`src/rtl/usb_pkt_rx_pkg.sv`:
```
// usb_pkt_rx_pkg: PID codes, report types, FSM states and CRC constants for the serial USB receiver
package usb_pkt_rx_pkg;
    localparam logic [7:0] SYNC = 8'h01;
    localparam logic [7:0] PID_OUT = 8'h87;
    localparam logic [7:0] PID_IN = 8'h96;
    localparam logic [7:0] PID_DATA = 8'hC3;
    localparam logic [7:0] PID_ACK = 8'h4B;
    localparam logic [7:0] PID_NAK = 8'h5A;
    localparam logic [1:0] TYPE_NON = 2'd0;
    localparam logic [1:0] TYPE_TOK = 2'd1;
    localparam logic [1:0] TYPE_DATA = 2'd2;
    localparam logic [1:0] TYPE_HS = 2'd3;
    localparam int TIMEOUT_LEN = 255;
    localparam logic [4:0] CRC5_POLY = 5'h05;
    localparam logic [4:0] CRC5_INIT = 5'h1f;
    localparam logic [15:0] CRC16_POLY = 16'h8005;
    localparam logic [15:0] CRC16_INIT = 16'hffff;
    typedef enum logic [2:0] {HUNT, PID, TOKEN, DATA, REPORT} state_t;
    function automatic logic pid_good(input logic [7:0] p);
        return (p[7:4] == ~p[3:0]) && (p inside {PID_OUT, PID_IN, PID_DATA, PID_ACK, PID_NAK});
    endfunction
endpackage

```
`src/rtl/usb_pkt_rx_crc_lfsr.sv`:
```
// rx_crc_lfsr: serial CRC LFSR, MSB-first feedback, synchronous reload to INIT
module rx_crc_lfsr #(
    parameter int WIDTH = 5,
    parameter logic [WIDTH-1:0] POLY = '0,
    parameter logic [WIDTH-1:0] INIT = '1
) (
    input  logic             clk,
    input  logic             rst,
    input  logic             clr,
    input  logic             en,
    input  logic             bit_in,
    output logic [WIDTH-1:0] lfsr
);
    logic fb;
    assign fb = bit_in ^ lfsr[WIDTH-1];
    always_ff @(posedge clk or posedge rst) begin
        if (rst) lfsr <= INIT;
        else if (clr) lfsr <= INIT;
        else if (en) lfsr <= {lfsr[WIDTH-2:0], 1'b0} ^ (fb ? POLY : '0);
    end
endmodule

```
`src/rtl/usb_pkt_rx.sv`:
```
// usb_pkt_rx: serial USB packet decoder -- SYNC hunt, PID check, token/data capture,
// CRC5/CRC16 verification and a one-cycle registered packet report
module usb_pkt_rx
    import usb_pkt_rx_pkg::*;
#(
    parameter int TIMEOUT = TIMEOUT_LEN,
    parameter int DATA_BITS = 64
) (
    input  logic                 clk,
    input  logic                 rst,
    input  logic                 bit_in,
    input  logic                 bit_valid,
    output logic                 busy,
    output logic                 pkt_valid,
    output logic [1:0]           pkt_type,
    output logic [7:0]           pid,
    output logic [6:0]           addr,
    output logic [3:0]           endp,
    output logic [DATA_BITS-1:0] data,
    output logic                 crc_ok,
    output logic                 pid_err,
    output logic                 timeout
);
    localparam logic [6:0] PID_LAST = 7'd7;
    localparam logic [6:0] TOK_FIELD = 7'd11;
    localparam logic [6:0] TOK_LAST = 7'd15;
    localparam logic [6:0] DATA_FIELD = 7'(DATA_BITS);
    localparam logic [6:0] DATA_LAST = 7'(DATA_BITS + 15);
    localparam logic [7:0] GAP_LAST = 8'(TIMEOUT - 1);

    state_t state, nxt;
    logic [6:0] cnt;
    logic [7:0] gap, win, pid_sh, win_nx, pid_nx;
    logic [DATA_BITS-1:0] sr;
    logic [15:0] crc_sh, crc_nx, crc16;
    logic [4:0] crc5;
    logic in_pkt, gap_hit, pay_en, crc_en, crc_clr, rep_load;
    logic [1:0] r_type;
    logic r_crc, r_perr, r_to;

    assign win_nx = {win[6:0], bit_in};
    assign pid_nx = {pid_sh[6:0], bit_in};
    assign crc_nx = {crc_sh[14:0], bit_in};
    assign in_pkt = state inside {PID, TOKEN, DATA};
    assign gap_hit = in_pkt && !bit_valid && gap == GAP_LAST;
    assign pay_en = bit_valid && ((state == TOKEN && cnt < TOK_FIELD) || (state == DATA && cnt < DATA_FIELD));
    assign crc_en = bit_valid && ((state == TOKEN && cnt >= TOK_FIELD) || (state == DATA && cnt >= DATA_FIELD));
    assign crc_clr = state == HUNT && nxt == PID;
    assign rep_load = nxt == REPORT && state != REPORT;

    rx_crc_lfsr #(.WIDTH(5), .POLY(CRC5_POLY), .INIT(CRC5_INIT)) u_crc5 (
        .clk(clk), .rst(rst), .clr(crc_clr), .en(pay_en && state == TOKEN), .bit_in(bit_in), .lfsr(crc5)
    );
    rx_crc_lfsr #(.WIDTH(16), .POLY(CRC16_POLY), .INIT(CRC16_INIT)) u_crc16 (
        .clk(clk), .rst(rst), .clr(crc_clr), .en(pay_en && state == DATA), .bit_in(bit_in), .lfsr(crc16)
    );

    always_comb begin
        nxt = state;
        r_type = TYPE_NON;
        r_crc = 1'b0;
        r_perr = 1'b0;
        r_to = 1'b0;
        case (state)
            HUNT: nxt = (bit_valid && win_nx == SYNC) ? PID : HUNT;
            PID: if (bit_valid && cnt == PID_LAST) begin
                r_perr = !pid_good(pid_nx);
                r_type = r_perr ? TYPE_NON : TYPE_HS;
                r_crc = !r_perr;
                nxt = r_perr ? REPORT : (pid_nx inside {PID_OUT, PID_IN}) ? TOKEN : pid_nx == PID_DATA ? DATA : REPORT;
            end
            TOKEN: if (bit_valid && cnt == TOK_LAST) begin
                nxt = REPORT;
                r_type = TYPE_TOK;
                r_crc = crc_nx[4:0] == ~crc5;
            end
            DATA: if (bit_valid && cnt == DATA_LAST) begin
                nxt = REPORT;
                r_type = TYPE_DATA;
                r_crc = crc_nx == ~crc16;
            end
            default: nxt = HUNT;
        endcase
        // a stalled packet overrides whatever field was in progress
        if (gap_hit) begin
            nxt = REPORT;
            r_type = TYPE_NON;
            r_crc = 1'b0;
            r_perr = 1'b0;
            r_to = 1'b1;
        end
    end

    always_ff @(posedge clk or posedge rst) begin
        if (rst) begin
            state <= HUNT;
            cnt <= '0;
            gap <= '0;
            win <= '0;
            pid_sh <= '0;
            sr <= '0;
            crc_sh <= '0;
            busy <= 1'b0;
            pkt_valid <= 1'b0;
            pkt_type <= TYPE_NON;
            pid <= '0;
            addr <= '0;
            endp <= '0;
            data <= '0;
            crc_ok <= 1'b0;
            pid_err <= 1'b0;
            timeout <= 1'b0;
        end else begin
            state <= nxt;
            cnt <= (nxt != state) ? '0 : (in_pkt && bit_valid) ? cnt + 7'd1 : cnt;
            gap <= (in_pkt && !bit_valid) ? gap + 8'd1 : '0;
            win <= (state == REPORT) ? '0 : (state == HUNT && bit_valid) ? win_nx : win;
            if (state == PID && bit_valid) pid_sh <= pid_nx;
            if (pay_en) sr <= {sr[DATA_BITS-2:0], bit_in};
            if (crc_en) crc_sh <= crc_nx;
            busy <= nxt inside {PID, TOKEN, DATA};
            pkt_valid <= rep_load;
            if (rep_load) begin
                pkt_type <= r_type;
                pid <= (state == PID && bit_valid) ? pid_nx : pid_sh;
                addr <= (r_type == TYPE_TOK) ? sr[10:4] : '0;
                endp <= (r_type == TYPE_TOK) ? sr[3:0] : '0;
                data <= (r_type == TYPE_DATA) ? sr : '0;
                crc_ok <= r_crc;
                pid_err <= r_perr;
                timeout <= r_to;
            end
        end
    end
endmodule

```
`config.mk`:
```
export PLATFORM = asap7
export DESIGN_NAME = usb_pkt_rx
export DESIGN_NICKNAME = d
export VERILOG_FILES = /design/src/rtl/usb_pkt_rx_pkg.sv /design/src/rtl/usb_pkt_rx_crc_lfsr.sv /design/src/rtl/usb_pkt_rx.sv
export SDC_FILE = /design/constraint.sdc
export NUM_CORES = 1
export LEC_CHECK = 0
export BUFFER_PORTS_ARGS = -buffer_cell BUFx2_ASAP7_75t_R
export CORE_ASPECT_RATIO = 0.75
export CORE_MARGIN = 1
export CORE_UTILIZATION = 50
export CORNER = BC
export CTS_CLUSTER_SIZE = 14
export DETAILED_ROUTE_END_ITERATION = 16
export PLACE_DENSITY_LB_ADDON = 0.15
export SYNTH_ARGS = -nofsm -noshare
export SYNTH_HDL_FRONTEND = slang
export SYNTH_HIERARCHICAL = 1
export SYNTH_MINIMUM_KEEP_SIZE = 0
export SYNTH_SLANG_ARGS = --single-unit
```
`constraint.sdc`:
```
# times in ps, capacitances in fF
create_clock -name clk -period 660 [get_ports clk]
set_input_delay 132 -clock clk [delete_from_list [all_inputs] [get_ports clk]]
set_output_delay 132 -clock clk [all_outputs]
set_load 10 [all_outputs]
```
**Word level (Yosys, flattened, before mapping)**

Index checks and enable logic that the tools add are counted.

- Output and inout port bits: 90
- Bits in writable memories: 0
- Memory bits (read-only): 0
- Bits in latches: 0
- Bits of input ports: 4
- Register bits after elaboration: 223
- Memories: 0

- Divide/modulo/power cells: 0
- Mux-type cells: 39
- Reductions and logical operators: 33
- Shift operators: 0
- Bitwise gates (word level): 7
- $add $sub $neg: 2
- $lt $le $gt $ge: 4
- $mul: 0
- Eq/ne operators: 25

Operators by type and width:

| kind | number |
|---|---|
| two-way mux 64 bit | 1 |
| two-way mux 16 bit | 3 |
| two-way mux 7 bit | 5 |
| equality test 8 bit, second input constant | 4 |
| two-way mux 3 bit | 8 |
| logical AND 1 bit | 20 |
| equality test 16 bit | 1 |
| equality test 8 x 7 -> 1 bit, second input constant | 2 |
| two-way mux 8 bit | 2 |
| NOT 16 bit | 1 |
| bitwise XOR 16 bit | 1 |
| equality test 3 x 2 -> 1 bit, second input constant | 4 |
| one-hot mux 3 bit (4 select lines) | 1 |
| two-way mux 1 bit | 10 |
| two-way mux 5 bit | 2 |
| nonzero test 2 bit | 5 |
| adder 8 x 1 -> 8 bit, second input constant | 1 |
| equality test 8 x 1 -> 1 bit, second input constant | 1 |
| two-way mux 2 bit | 4 |
| adder 7 x 1 -> 7 bit, second input constant | 1 |
| equality test 7 x 3 -> 1 bit, second input constant | 1 |
| equality test 7 x 4 -> 1 bit, second input constant | 1 |
| equality test 7 bit, second input constant | 1 |
| >= comparator 7 x 4 -> 1 bit, second input constant | 1 |
| other kinds (23) | 29 |

**Logic depth before layout (Yosys ltp)**

Gate-level depths: netlist of run 1.

- Word-level depth: 10
- Mapped depth: 10

**Cells and area by module**

The synthesis of run 1 kept the hierarchy.

Modules (own cells, without submodules):

| module | times used | sequential area each (sq um) | cells each | area an instance (sq um) |
|---|---|---|---|---|
| usb_pkt_rx | 1 | 76.195 | 771 | 132.911 |
| rx_crc_lfsr at u_crc16 | 1 | 6.065 | 90 | 12.276 |
| rx_crc_lfsr at u_crc5 | 1 | 1.895 | 30 | 3.878 |

**Least setup slack after synthesis of run 1**

Ideal clock, no wire load.

- Path kind: in2reg
- Start: input bit_in
- End: register data[30]
- Path buffers: 4
- Setup slack: 349.8 ps
- Setup time: 15.7 ps
- Arrival: 294.6 ps
- Required time: 644.3 ps
- Cell stages on the path: 10
- Path through: BUFx3 -> XNOR2x2 -> AND3x1 -> OA21x2 -> OA211x2 -> BUFx6f -> INVx6 -> BUFx12f -> BUFx6f -> OAI22x1

- Word-level cells in the longest chain between the ends: 9
- Elaborated cells between the ends (all ways): 27
- Classes of those cells: 9 x eq/ne; 12 x mux; 1 x bitwise; 5 x reduce/logical

Ends and longest elaborated chain:

| what | RTL line | text |
|---|---|---|
| start: declaration | usb_pkt_rx.sv:11 | `input logic bit_in,` |
| equality test 8 bit, or another cell as far along | usb_pkt_rx_pkg.sv:20, usb_pkt_rx.sv:70 |  |
| nonzero test 5 bit, or another cell as far along | usb_pkt_rx_pkg.sv:20 | `return (p[7:4] == ~p[3:0]) && (p inside {PID_OUT, PID_IN, PID_DATA, PID_ACK, PID_NAK});` |
| logical AND 1 bit or two-way mux 3 bit (tied branches) | usb_pkt_rx_pkg.sv:20, usb_pkt_rx.sv:70 |  |
| two-way mux 2 bit or two-way mux 3 bit (tied branches) | usb_pkt_rx.sv:68, usb_pkt_rx.sv:70 |  |
| two-way mux 2 bit or two-way mux 3 bit (tied branches) | usb_pkt_rx.sv:66 | `PID: if (bit_valid && cnt == PID_LAST) begin` |
| one-hot mux 2 bit (3 select lines) or one-hot mux 3 bit (4 select lines) (tied branches) | usb_pkt_rx.sv:64 | `case (state)` |
| two-way mux 2 bit or two-way mux 3 bit (tied branches) | usb_pkt_rx.sv:85 | `if (gap_hit) begin` |
| equality test 2 bit or equality test 3 bit (tied branches) | usb_pkt_rx.sv:128, usb_pkt_rx.sv:49 |  |
| two-way mux 64 bit or logical AND 1 bit (tied branches) | usb_pkt_rx.sv:128, usb_pkt_rx.sv:49 |  |
| end signal: assignment | usb_pkt_rx.sv:128 | `data <= (r_type == TYPE_DATA) ? sr : '0;` |
| end: declaration | usb_pkt_rx.sv:19 | `output logic [DATA_BITS-1:0] data,` |

Several ways; a longest one is shown, not always the timed one.
A chain may end at the register's enable or synchronous reset.

**Worst setup path in the final report of run 1**

- Start: input bit_valid
- End: register data[41]

- Word-level cells in the longest chain between the ends: 6
- Elaborated cells between the ends (all ways): 22
- Classes of those cells: 2 x eq/ne; 12 x mux; 8 x reduce/logical

Ends and longest elaborated chain:

| what | RTL line | text |
|---|---|---|
| start: declaration | usb_pkt_rx.sv:12 | `input logic bit_valid,` |
| logical AND 1 bit, or another cell as far along | usb_pkt_rx.sv:72 | `TOKEN: if (bit_valid && cnt == TOK_LAST) begin` |
| two-way mux 1 bit, or another cell as far along | usb_pkt_rx.sv:72 |  |
| one-hot mux 2 bit (3 select lines), or another cell as far along | usb_pkt_rx.sv:64 |  |
| two-way mux 2 bit or two-way mux 3 bit (tied branches) | usb_pkt_rx.sv:85 |  |
| equality test 2 bit or equality test 3 bit (tied branches) | usb_pkt_rx.sv:128, usb_pkt_rx.sv:49 |  |
| two-way mux 64 bit or logical AND 1 bit (tied branches) | usb_pkt_rx.sv:128, usb_pkt_rx.sv:49 |  |

Several ways; a longest one is shown, not always the timed one.

==> out/qor.yml, run 1 <==
cap_violations: 0
worst_path_cell_trace: "BUFx2, INVx2, OA211x2, NAND3x2, OA211x2, INVx6, OAI22x1"
io-pin-count: 94
synth_top_flop_cell: "DFFASRHQNx1_ASAP7_75t_R"
seqPwrFrac_pct: 39.4
synthesis.instances: 891
chipWidth_um: 21.94
synth-async-reset-ratio_pct: 100.0
grt_pass1_wl_um: 4319
hold-path-endpoint: "data[63]$_DFFE_PP0P_"
cp_top_family: "compound AO/OA/AOI/OAI gates"
number_of_fill_cells_in_the_layout: 1538
critical_path.max_fanout: 86
critical_path.slowest_cell: "OA211x2_ASAP7_75t_R"
global_route.usage.total_pct: 8.806
post-route-drc-count: 0
synth-compound-area-share_pct: 19.46
net_load_switching_power_w: 0.0007498
finalClockSkew_ps: 5.642
synth_comb_area_leader: "compound AO/OA/AOI/OAI gates"
grt_pass1_vias: 8252
post_synth_fa_ha_maj_area_fraction_pct: 0
routabilityCongestion: 0.5603
synth_seq_area_share_pct: 56.46
worstMarginPinSlew_ps: 232.3
combinationalPowerShare_pct: 36.1
final.setup.tns_ps: 0
wl_per_cell_um: 2.039
synth_largest_type_area_fraction_pct: 56.46
dp.final_hpwl_um: 1735
setup_repair_after_global_routing_missed_its_margin: "false"
netlist_area_um2: 149.1
maximum_number_of_pins_on_one_net_before_global_route_repair: 140
r2r_setup_slack_ps: 303
hold_path_startpoint: "sr[63]$_DFFE_PP0P_"
post_synth_and_or_nand_nor_area_fraction_pct: 13.73
cells_taking_the_most_area_after_synthesis: "DFFASRHQNx1_ASAP7_75t_R 56%, OAI22x1_ASAP7_75t_R 8.3%, AND2x2_ASAP7_75t_R 6.3%"
detail-route-antenna-nets: 0
setup.worst_path.class: "in2reg"
crit_path_most_repeated_cell: "OA211x2_ASAP7_75t_R"
tritoncts: "done"
cp.buffers_inverters: 3
min_delay_path_depth: 1
fmax_mhz: 2661
clk_transition_reported_paths_ps: 12
cts_hold_buf: 0
synth.distinct_cells: 40
sw_share_pct: 40.15
timing.max_slew.rel_slack_pct: 27.41
syn_to_final_growth_pct: 15.14
timing.final.hold_violations: 0
postRouteWirelength_um: 2686
post_cts.resized_instances: 0
drt_first_pass_iters: 3
postSynthRegisterBits: 222
die_area_um2: 371.9
power_density_mw_per_mm2: 10880
timing.final.crit_period_ps: 375.8
synth_area_per_cell_um2: 0.1673
critPathLaunchType: "primary input"
place.port_buffers: 93
ctsHtreeMaxLevel: 1
antenna_cells_inserted: 0
finalNonFillerCells: 1317
outcome: "finished clean"
p_int_w: 0.001118
floorplan.rows: 55
layout_worst_path_cycle_share_pct: 56.94
via_per_inst: 6.879
finalMaxSlewViolations: 0
dp.cells: 1272
drive_gt1_share_pct: 26.68
synth_top_cell_by_area: "DFFASRHQNx1_ASAP7_75t_R"
core_region_area_um2: 295.1
cts_buffers: 25
power_frac_clock_pct: 24.5
cts_setup_buffers: 0
clk-insertion-delay-late_ps: 73
timing.reg2reg.worst_path_depth: 6
worst_setup_path_end_kind: "register"
p_leak_nw: 95.43
commonest_non_fill_non_tap_cells_in_the_layout: "222 x DFFASRHQNx1_ASAP7_75t_R, 222 x TIEHIx1_ASAP7_75t_R, 134 x INVx1_ASAP7_75t_R"
post_synth_xor_area_fraction_pct: 2.827
max-vdd-ir-drop_v: 0.004189
num-nets-final: 1193
slowest_delay_ps: 45
synth_warnings: 34
clk_root_buffer_cell: "BUFx4_ASAP7_75t_R"
iteration_0_drc_count_of_the_detailed_router: 196
setup_viol: 0
worst_r2r_endpoint: "sr[32]$_DFFE_PP0P_"
timing.critical_path.required_ps: 714
rr_startpoint: "state[0]$_DFF_PP0_"
clock-sinks: 222
critical_path_arrival_ps: 430
die_height_um: 16.95
globalRoute.totalOverflow: 0
via_count: 9060
starting_density_of_the_core_pct: 50.51
max-clock-path-buffers: 3
hold_class: "reg2reg"
final cells by class:
cell class              count  area (um^2)  share of cell area [%]
tie cells                 222        9.710                   5.657
multi-input cells         481        53.76                   31.32
flip-flops and latches    222        84.16                   49.03
inverters                 140        6.299                   3.670
clock buffers              42        6.969                   4.060
repair buffers             97        7.305                   4.256
well taps                 110        3.208                   1.869
clock inverters             3       0.2333                  0.1359
cell usage after synthesis, types with 2 or more instances:
| library cell | instances |
|---|---|
| DFFASRHQNx1_ASAP7_75t_R | 222 |
| INVx1_ASAP7_75t_R | 135 |
| AND2x2_ASAP7_75t_R | 107 |
| OAI22x1_ASAP7_75t_R | 85 |
| AOI21x1_ASAP7_75t_R | 74 |
| AO21x1_ASAP7_75t_R | 35 |
| NAND2x1_ASAP7_75t_R | 35 |
| BUFx2_ASAP7_75t_R | 26 |
| OA21x2_ASAP7_75t_R | 21 |
| OR3x1_ASAP7_75t_R | 21 |
| AND3x1_ASAP7_75t_R | 17 |
| XOR2x2_ASAP7_75t_R | 17 |
| BUFx6f_ASAP7_75t_R | 9 |
| OR2x2_ASAP7_75t_R | 9 |
| AND4x1_ASAP7_75t_R | 8 |
| OAI21x1_ASAP7_75t_R | 8 |
| NOR2x1_ASAP7_75t_R | 7 |
| XNOR2x2_ASAP7_75t_R | 6 |
| BUFx3_ASAP7_75t_R | 5 |
| OR4x1_ASAP7_75t_R | 5 |
| AO22x1_ASAP7_75t_R | 4 |
| BUFx12f_ASAP7_75t_R | 4 |
| AND5x2_ASAP7_75t_R | 3 |
| INVx2_ASAP7_75t_R | 3 |
| OA211x2_ASAP7_75t_R | 3 |
| OA22x2_ASAP7_75t_R | 3 |
| TIEHIx1_ASAP7_75t_R | 3 |
| XNOR2x1_ASAP7_75t_R | 3 |
| AO221x1_ASAP7_75t_R | 2 |
worst max path at each step:
stage                     startpoint                    to  slack [ps]  depth (start not counted)
after detailed placement   bit_valid    pid[5]$_DFFE_PP0P_         243                          8
final                      bit_valid  data[41]$_DFFE_PP0P_         284                          7
after global placement     bit_valid    pid[2]$_DFFE_PP0P_         248                          8
after CTS                  bit_valid    pid[4]$_DFFE_PP0P_         318                          8
after global routing       bit_valid    pid[4]$_DFFE_PP0P_         287                          8
after floorplan                  rst   addr[0]$_DFFE_PP0P_         148                          1
power by group through the flow:
stage               Clock, W  Sequential (W)  Combinational (W)
finish              0.000457        0.000736           0.000675
global route        0.000477        0.000743           0.000698
CTS                 0.000462        0.000736           0.000678
detailed placement         0        0.000744           0.000678
global placement           0        0.000746           0.000674
floorplan                  0        0.000740           0.000557
state kept, by name, indices dropped and copies added (netlist names):
register and cells:
addr 7, busy 1, cnt 7, crc_ok 1, crc_sh 15, data 64, endp 4, gap 8
pid 8, pid_err 1, pid_sh 8, pkt_type 2, pkt_valid 1, sr 64, state 2, timeout 1
u_crc16/lfsr 16, u_crc5/lfsr 5, win 7
cells by family (layout without fill, tap and decap cells):
kind of cell,count (synthesis),in the layout
XOR/XNOR,26,26
AND/OR/NAND/NOR,218,218
other,3,222
buffers and inverters,185,282
flip-flops,222,222
AO/OA/AOI/OAI,237,237
worst register-to-register path: stages, from the launching register on:
cell	delay [ps]
DFFASRHQNx1_ASAP7_75t_R	59
INVx2_ASAP7_75t_R	19
AND3x1_ASAP7_75t_R	33
AND3x1_ASAP7_75t_R	69
OR2x2_ASAP7_75t_R	68
BUFx6f_ASAP7_75t_R	65
AOI21x1_ASAP7_75t_R	36
routing by layer:
metal / up-vias / wire length (um) / share of wire, % / track usage [%]
M4: 90 / 227 / 8.5 / 2.294
M1: 3289 / - / - / -
M5: 0 / 96 / 3.6 / 1.841
M3: 478 / 1230 / 46 / 16.01
M6: 0 / 0 / 0 / 0
M2: 5203 / 1132 / 42 / 23.57
M7: - / 0 / 0 / 0
per-stage QoR:
stage / area (um^2) / util, % / hold slack [ps] / total power (W) / setup WS, ps
finish: 171.6 / 58.16 / 35.36 / 0.001868 / 284.2
global route: 171.6 / 58.16 / 38.17 / 0.001918 / 287.5
CTS: 171.6 / 58.16 / 35.33 / 0.001876 / 317.5
detailed placement: 164.4 / 55.72 / 38.41 / 0.001422 / 243.3
global placement: 164.4 / 55.72 / 37.67 / 0.001420 / 247.9
floorplan: 158.6 / - / 36.17 / 0.001297 / 147.8
No activity file was read; power rests on OpenSTA's default activity.
==> inputs of run 2 (changes only) <==
clock period = 333 ps   (was 660 ps; I/O delays follow)
==> out/qor.yml, run 2 (synthesis results as in run 1) <==
starting_density_of_the_core_pct: 50.51  # unchanged
setup_repair_after_global_routing_missed_its_margin: "false"  # unchanged
final.setup.tns_ps: 0  # unchanged
via_per_inst: 6.917  # was 6.879
number_of_fill_cells_in_the_layout: 1563  # was 1538
detail-route-antenna-nets: 0  # unchanged
r2r_setup_slack_ps: 37  # was 303 ps
cts_setup_buffers: 0  # unchanged
timing.critical_path.required_ps: 387  # was 714 ps
outcome: "finished clean"  # unchanged
sequential_cell_area_um2: 84.16  # unchanged
setup_viol: 0  # unchanged
finalNonFillerCells: 1335  # was 1317
timing.final.hold_violations: 0  # unchanged
maximum_number_of_pins_on_one_net_before_global_route_repair: 64  # was 140
grt_pass1_vias: 8203  # was 8252
crit_path_most_repeated_cell: "AND3x1_ASAP7_75t_R"  # was OA211x2_ASAP7_75t_R
clk_root_buffer_cell: "BUFx4_ASAP7_75t_R"  # unchanged
commonest_non_fill_non_tap_cells_in_the_layout: "222 x DFFASRHQNx1_ASAP7_75t_R, 222 x TIEHIx1_ASAP7_75t_R, 134 x INVx1_ASAP7_75t_R"  # unchanged
globalRoute.totalOverflow: 0  # unchanged
drive_gt1_share_pct: 27.76  # was 26.68%
finalMaxSlewViolations: 0  # unchanged
fmax_mhz: 3381
cts_hold_buf: 0  # unchanged
worstMarginPinSlew_ps: 135.5  # was 232.3 ps
clock-sinks: 222  # unchanged
critical_path_arrival_ps: 350  # was 430 ps
layout_worst_path_cycle_share_pct: 88.82
timing.final.crit_period_ps: 295.8
syn_to_final_growth_pct: 16.56  # was 15.14%
routabilityCongestion: 0.5587  # was 0.5603
timing.max_slew.rel_slack_pct: 57.66  # was 27.41%
postRouteWirelength_um: 2683  # was 2686 um
iteration_0_drc_count_of_the_detailed_router: 211  # was 196
cap_violations: 0  # unchanged
setup.worst_path.class: "reg2reg"  # was in2reg
ctsHtreeMaxLevel: 1  # unchanged
via_count: 9234  # was 9060
rr_startpoint: "state[1]$_DFF_PP0_"  # was state[0]$_DFF_PP0_
hold_class: "in2async"  # was reg2reg
core_region_area_um2: 295.1  # unchanged
post-route-drc-count: 0  # unchanged
clk-insertion-delay-late_ps: 72  # was 73 ps
die_height_um: 16.95  # unchanged
biggestRegsByFlops: "data: 64 flops, sr: 64 flops, u_crc16/lfsr: 16 flops"  # unchanged
tritoncts: "done"  # unchanged
grt_pass1_wl_um: 4311  # was 4319 um
num-nets-final: 1211  # was 1193
worst_path_cell_trace: "INVx1, AND3x1, AND3x1, NOR2x1, BUFx6f, AND2x2, AOI21x1"  # was BUFx2, INVx2, OA211x2, NAND3x2, OA211x2, INVx6, OAI22x1
dp.cells: 1289  # was 1272
drt_first_pass_iters: 4  # was 3
chipWidth_um: 21.94  # unchanged
post_cts.resized_instances: 0  # unchanged
slowest_delay_ps: 58  # was 45 ps
power_density_mw_per_mm2: 21460  # was 10880 mW/mm^2
critPathLaunchType: "register"  # was primary input
die_area_um2: 371.9  # unchanged
place.port_buffers: 93  # unchanged
max-vdd-ir-drop_v: 0.007453  # was 0.004189 V
critical_path.max_fanout: 63  # was 86
dp.final_hpwl_um: 1869  # was 1735 um
antenna_cells_inserted: 0  # unchanged
global_route.usage.total_pct: 8.779  # was 8.806%
multi_input_area_um2: 53.76  # unchanged
worst_setup_path_end_kind: "register"  # unchanged
finalClockSkew_ps: 5.460  # was 5.642 ps
floorplan.rows: 55  # unchanged
p_leak_nw: 97.89  # was 95.43 nW
critical_path.startpoint: "state[1]$_DFF_PP0_"  # was bit_valid
max-clock-path-buffers: 3  # unchanged
clk_transition_reported_paths_ps: 11  # was 12 ps
io-pin-count: 94  # unchanged
cp_top_family: "simple AND/OR/NAND/NOR gates"  # was compound AO/OA/AOI/OAI gates
cp.buffers_inverters: 2  # was 3
critical_path.slowest_cell: "DFFASRHQNx1_ASAP7_75t_R"  # was OA211x2_ASAP7_75t_R
cts_buffers: 26  # was 25
design_power_total_w: 0.003728  # was 0.001868 W
wl_per_cell_um: 2.010  # was 2.039 um
## run 2: cell count changes in the layout (fill, tap and decap cells not counted)
cell	previous run	this run
INVx3_ASAP7_75t_R	4	1
BUFx6f_ASAP7_75t_R	3	7
BUFx12_ASAP7_75t_R	6	4
BUFx3_ASAP7_75t_R	1	14
BUFx2_ASAP7_75t_R	98	97
INVx5_ASAP7_75t_R	0	1
BUFx8_ASAP7_75t_R	28	34
## run 2: routing by layer
metal / vias to the layer above / routed length [um] / global-route usage [%]
M1: 3323 / - / -
M2: 5325 / 1164 / 24.32
M3: 501 / 1194 / 15.59
M4: 85 / 242 / 2.013
M5: 0 / 81 / 1.719
M6: 0 / 0 / 0
M7: - / 0 / 0
## run 2: worst paths after layout
check | endpoint | cells after the start
max in group asynchronous | win[6]$_DFFE_PP0P_ | 3
setup reg to reg | sr[25]$_DFFE_PP0P_ | 7
hold / removal | u_crc5/lfsr[3]$_DFFE_PP1P_ | 2
hold reg to reg | data[63]$_DFFE_PP0P_ | 1
setup / recovery | sr[25]$_DFFE_PP0P_ | 7
min in group clk | sr[0]$_DFFE_PP0P_ | 2
## run 2: through the flow
step / hold slack [ps] / instance area (um^2) / setup slack (ps) / util (%)
floorplan: 36.17 / 158.7 / 80.95 / -
global placement: 38.03 / 166.2 / 47.16 / 56.31
detailed placement: 37.44 / 166.2 / 44.02 / 56.31
CTS: 5.566 / 173.8 / 66.48 / 58.88
global route: 6.128 / 173.8 / 38.84 / 58.88
finish: 10.71 / 173.8 / 37.23 / 58.88
## run 2: area by class of cell
cell class,instances,share of cell area [%]
tap,110,1.846
tie,222,5.589
multi-input combinational,481,30.94
clock inverter,1,0.05874
timing repair buffer,114,5.194
clock buffer,45,4.305
sequential,222,48.43
inverter,140,3.633
## run 2: power breakdown
part           total, W  internal (W)  switching, W  leakage (nW)
clock network  0.000933      0.000578      0.000355          6.57
logic           0.00134      0.000420      0.000915          63.7
registers       0.00146       0.00125      0.000211          27.6
total           0.00373       0.00225       0.00148          97.9
==> inputs of run 3 (changes only) <==
CORE_UTILIZATION = 40   (was 50)
==> out/qor.yml, run 3 (synthesis results as in run 1) <==
die_height_um: 18.72  # was 16.95 um
groute.layer.m4.usage_pct: 1.675  # was 2.013%
use_m2_pct: 19.75  # was 24.32%
post-route-drc-count: 0  # unchanged
timing.final.hold_violations: 0  # unchanged
maximum_number_of_pins_on_one_net_before_global_route_repair: 82  # was 64
setup_repair_after_global_routing_missed_its_margin: "false"  # unchanged
num-nets-final: 1205  # was 1211
net_load_switching_power_w: 0.001492  # was 0.001482 W
final_design_area_no_fill_um2: 173.1  # was 173.8 um^2
cell_area_after_placement_um2: 167.1  # was 166.2 um^2
tritoncts: "done"  # unchanged
worst_setup_path_end_kind: "register"  # unchanged
worst_r2r_endpoint: "data[17]$_DFFE_PP0P_"  # was sr[25]$_DFFE_PP0P_
starting_density_of_the_core_pct: 40.68  # was 50.51%
via_count: 9098  # was 9234
fmax_mhz: 3628  # was 3381 MHz
die_area_um2: 454.7  # was 371.9 um^2
postRouteWirelength_um: 2698  # was 2683 um
finalMaxSlewViolations: 0  # unchanged
use_m3_pct: 13.14  # was 15.59%
cts_hold_buf: 0  # unchanged
clock-sinks: 222  # unchanged
detail-route-antenna-nets: 0  # unchanged
timing.critical_path.required_ps: 380  # was 387 ps
routabilityCongestion: 0.5359  # was 0.5587
setup_viol: 0  # unchanged
setup.worst_path.class: "reg2reg"  # unchanged
global_route.peak_usage_layer: "M2"  # unchanged
drt_first_pass_iters: 3  # was 4
cts_buffers: 19  # was 26
number_of_fill_cells_in_the_layout: 1921  # was 1563
clk-insertion-delay-late_ps: 66  # was 72 ps
post_cts.resized_instances: 0  # unchanged
final.setup.tns_ps: 0  # unchanged
power_frac_clock_pct: 23.6  # was 25.0%
multi_input_area_um2: 53.76  # unchanged
critical_path_arrival_ps: 323  # was 350 ps
io-pin-count: 94  # unchanged
cts_setup_buffers: 0  # unchanged
layout_worst_path_cycle_share_pct: 82.77  # was 88.82%
m3_length_um: 1207  # was 1194 um
hold_class: "in2async"  # unchanged
grt_pass1_vias: 8171  # was 8203
dp.final_hpwl_um: 1844  # was 1869 um
rr_startpoint: "pkt_valid$_DFF_PP0_"  # was state[1]$_DFF_PP0_
design_power_total_w: 0.003662  # was 0.003728 W
critPathLaunchType: "register"  # unchanged
outcome: "finished clean"  # unchanged
ctsHtreeMaxLevel: 1  # unchanged
clk_transition_reported_paths_ps: 11  # about the same
cap_violations: 0  # unchanged
iteration_0_drc_count_of_the_detailed_router: 207  # was 211
via_per_inst: 6.877  # was 6.917
commonest_non_fill_non_tap_cells_in_the_layout: "222 x DFFASRHQNx1_ASAP7_75t_R, 222 x TIEHIx1_ASAP7_75t_R, 134 x INVx1_ASAP7_75t_R"  # unchanged
combinationalPowerShare_pct: 36.5  # was 35.8%
grt_pass1_wl_um: 4337  # was 4311 um
seqPwrFrac_pct: 39.9  # was 39.2%
global_route.usage.total_pct: 7.272  # was 8.779%
critical_path.startpoint: "pkt_valid$_DFF_PP0_"  # was state[1]$_DFF_PP0_
timing.final.crit_period_ps: 275.6  # was 295.8 ps
chipWidth_um: 24.29  # was 21.94 um
power_density_mw_per_mm2: 21160  # was 21460 mW/mm^2
m4_wirelength_um: 191  # was 242 um
syn_to_final_growth_pct: 16.09  # was 16.56%
max-clock-path-buffers: 3  # unchanged
place.port_buffers: 93  # unchanged
r2r_setup_slack_ps: 57  # was 37 ps
antenna_cells_inserted: 0  # unchanged
max-vdd-ir-drop_v: 0.008628  # was 0.007453 V
clk_root_buffer_cell: "BUFx8_ASAP7_75t_R"  # was BUFx4_ASAP7_75t_R
drive_gt1_share_pct: 26.31  # was 27.76%
sequential_cell_area_um2: 84.16  # unchanged
core_region_area_um2: 366.4  # was 295.1 um^2
timing.max_slew.rel_slack_pct: 6.145  # was 57.66%
floorplan.rows: 61  # was 55
globalRoute.totalOverflow: 0  # unchanged
finalClockSkew_ps: 6.192  # was 5.460 ps
sw_share_pct: 40.75  # was 39.74%
critical_path.max_fanout: 38  # was 63
wl_per_cell_um: 2.039  # was 2.010 um
worstMarginPinSlew_ps: 300.3  # was 135.5 ps
wl_m2_um: 1212  # was 1164 um
timing.reg2reg.worst_path_depth: 6  # was 7
biggestRegsByFlops: "data: 64 flops, sr: 64 flops, u_crc16/lfsr: 16 flops"  # unchanged
p_int_w: 0.002169  # was 0.002247 W
p_leak_nw: 98.28  # was 97.89 nW
[run 3: changes by cell type in the layout (fill, tap and decap cells not counted), moves of 2 or more]
| cell | previous run | this run |
|---|---|---|
| BUFx4_ASAP7_75t_R | 3 | 0 |
| BUFx3_ASAP7_75t_R | 14 | 12 |
| BUFx6f_ASAP7_75t_R | 7 | 9 |
| BUFx12_ASAP7_75t_R | 4 | 0 |
| BUFx2_ASAP7_75t_R | 97 | 93 |
| BUFx16f_ASAP7_75t_R | 0 | 16 |
| BUFx8_ASAP7_75t_R | 34 | 4 |
[run 3: power groups by stage]
stage | registers (W) | clock network [W] | logic [W]
final | 0.00146 | 0.000864 | 0.00134
after global routing | 0.00148 | 0.000905 | 0.00138
after CTS | 0.00146 | 0.000876 | 0.00135
after detailed placement | 0.00148 | 0 | 0.00134
after global placement | 0.00148 | 0 | 0.00134
after floorplan | 0.00146 | 0 | 0.00110
[run 3: layout make-up]
cell class	instances	area share [%]
clock buffers	20	3.370
clock inverters	1	0.08425
inverters	140	3.648
multi-input cells	481	31.06
flip-flops and latches	222	48.63
well taps	122	2.056
tie cells	222	5.611
repair buffers	115	5.535
[run 3: layer usage]
metal	vias to the layer above	part of all wire [%]
M7	-	0
M6	0	0
M4	90	7.1
M2	5320	45
M1	3293	-
M5	0	3.2
M3	395	45
[run 3: worst max path at each step]
stage	to	cells after the start
floorplan	addr[0]$_DFFE_PP0P_	1
global placement	data[18]$_DFFE_PP0P_	8
detailed placement	data[17]$_DFFE_PP0P_	8
CTS	sr[41]$_DFFE_PP0P_	6
global route	data[17]$_DFFE_PP0P_	6
finish	data[17]$_DFFE_PP0P_	6
[run 3: worst max-delay path, stage by stage, from the launching register on]
cell and delay (ps):
DFFASRHQNx1_ASAP7_75t_R 63, OA211x2_ASAP7_75t_R 55, NAND3x2_ASAP7_75t_R 19, OA211x2_ASAP7_75t_R 29
INVx6_ASAP7_75t_R 20, BUFx6f_ASAP7_75t_R 31, OAI22x1_ASAP7_75t_R 14
[run 3: through the flow]
step | setup WS (ps) | hold slack, ps | util, % | cells
2_1_floorplan | 80.95 | 36.17 | - | 1110
5_1_grt | 50.40 | 14.31 | 47.23 | 1323
3_3_place_gp | 49.53 | 38.65 | 45.60 | 1302
4_1_cts | 68.67 | 16.63 | 47.23 | 1323
3_5_place_dp | 48.14 | 38.06 | 45.60 | 1302
6_report | 57.38 | 8.348 | 47.23 | 1323
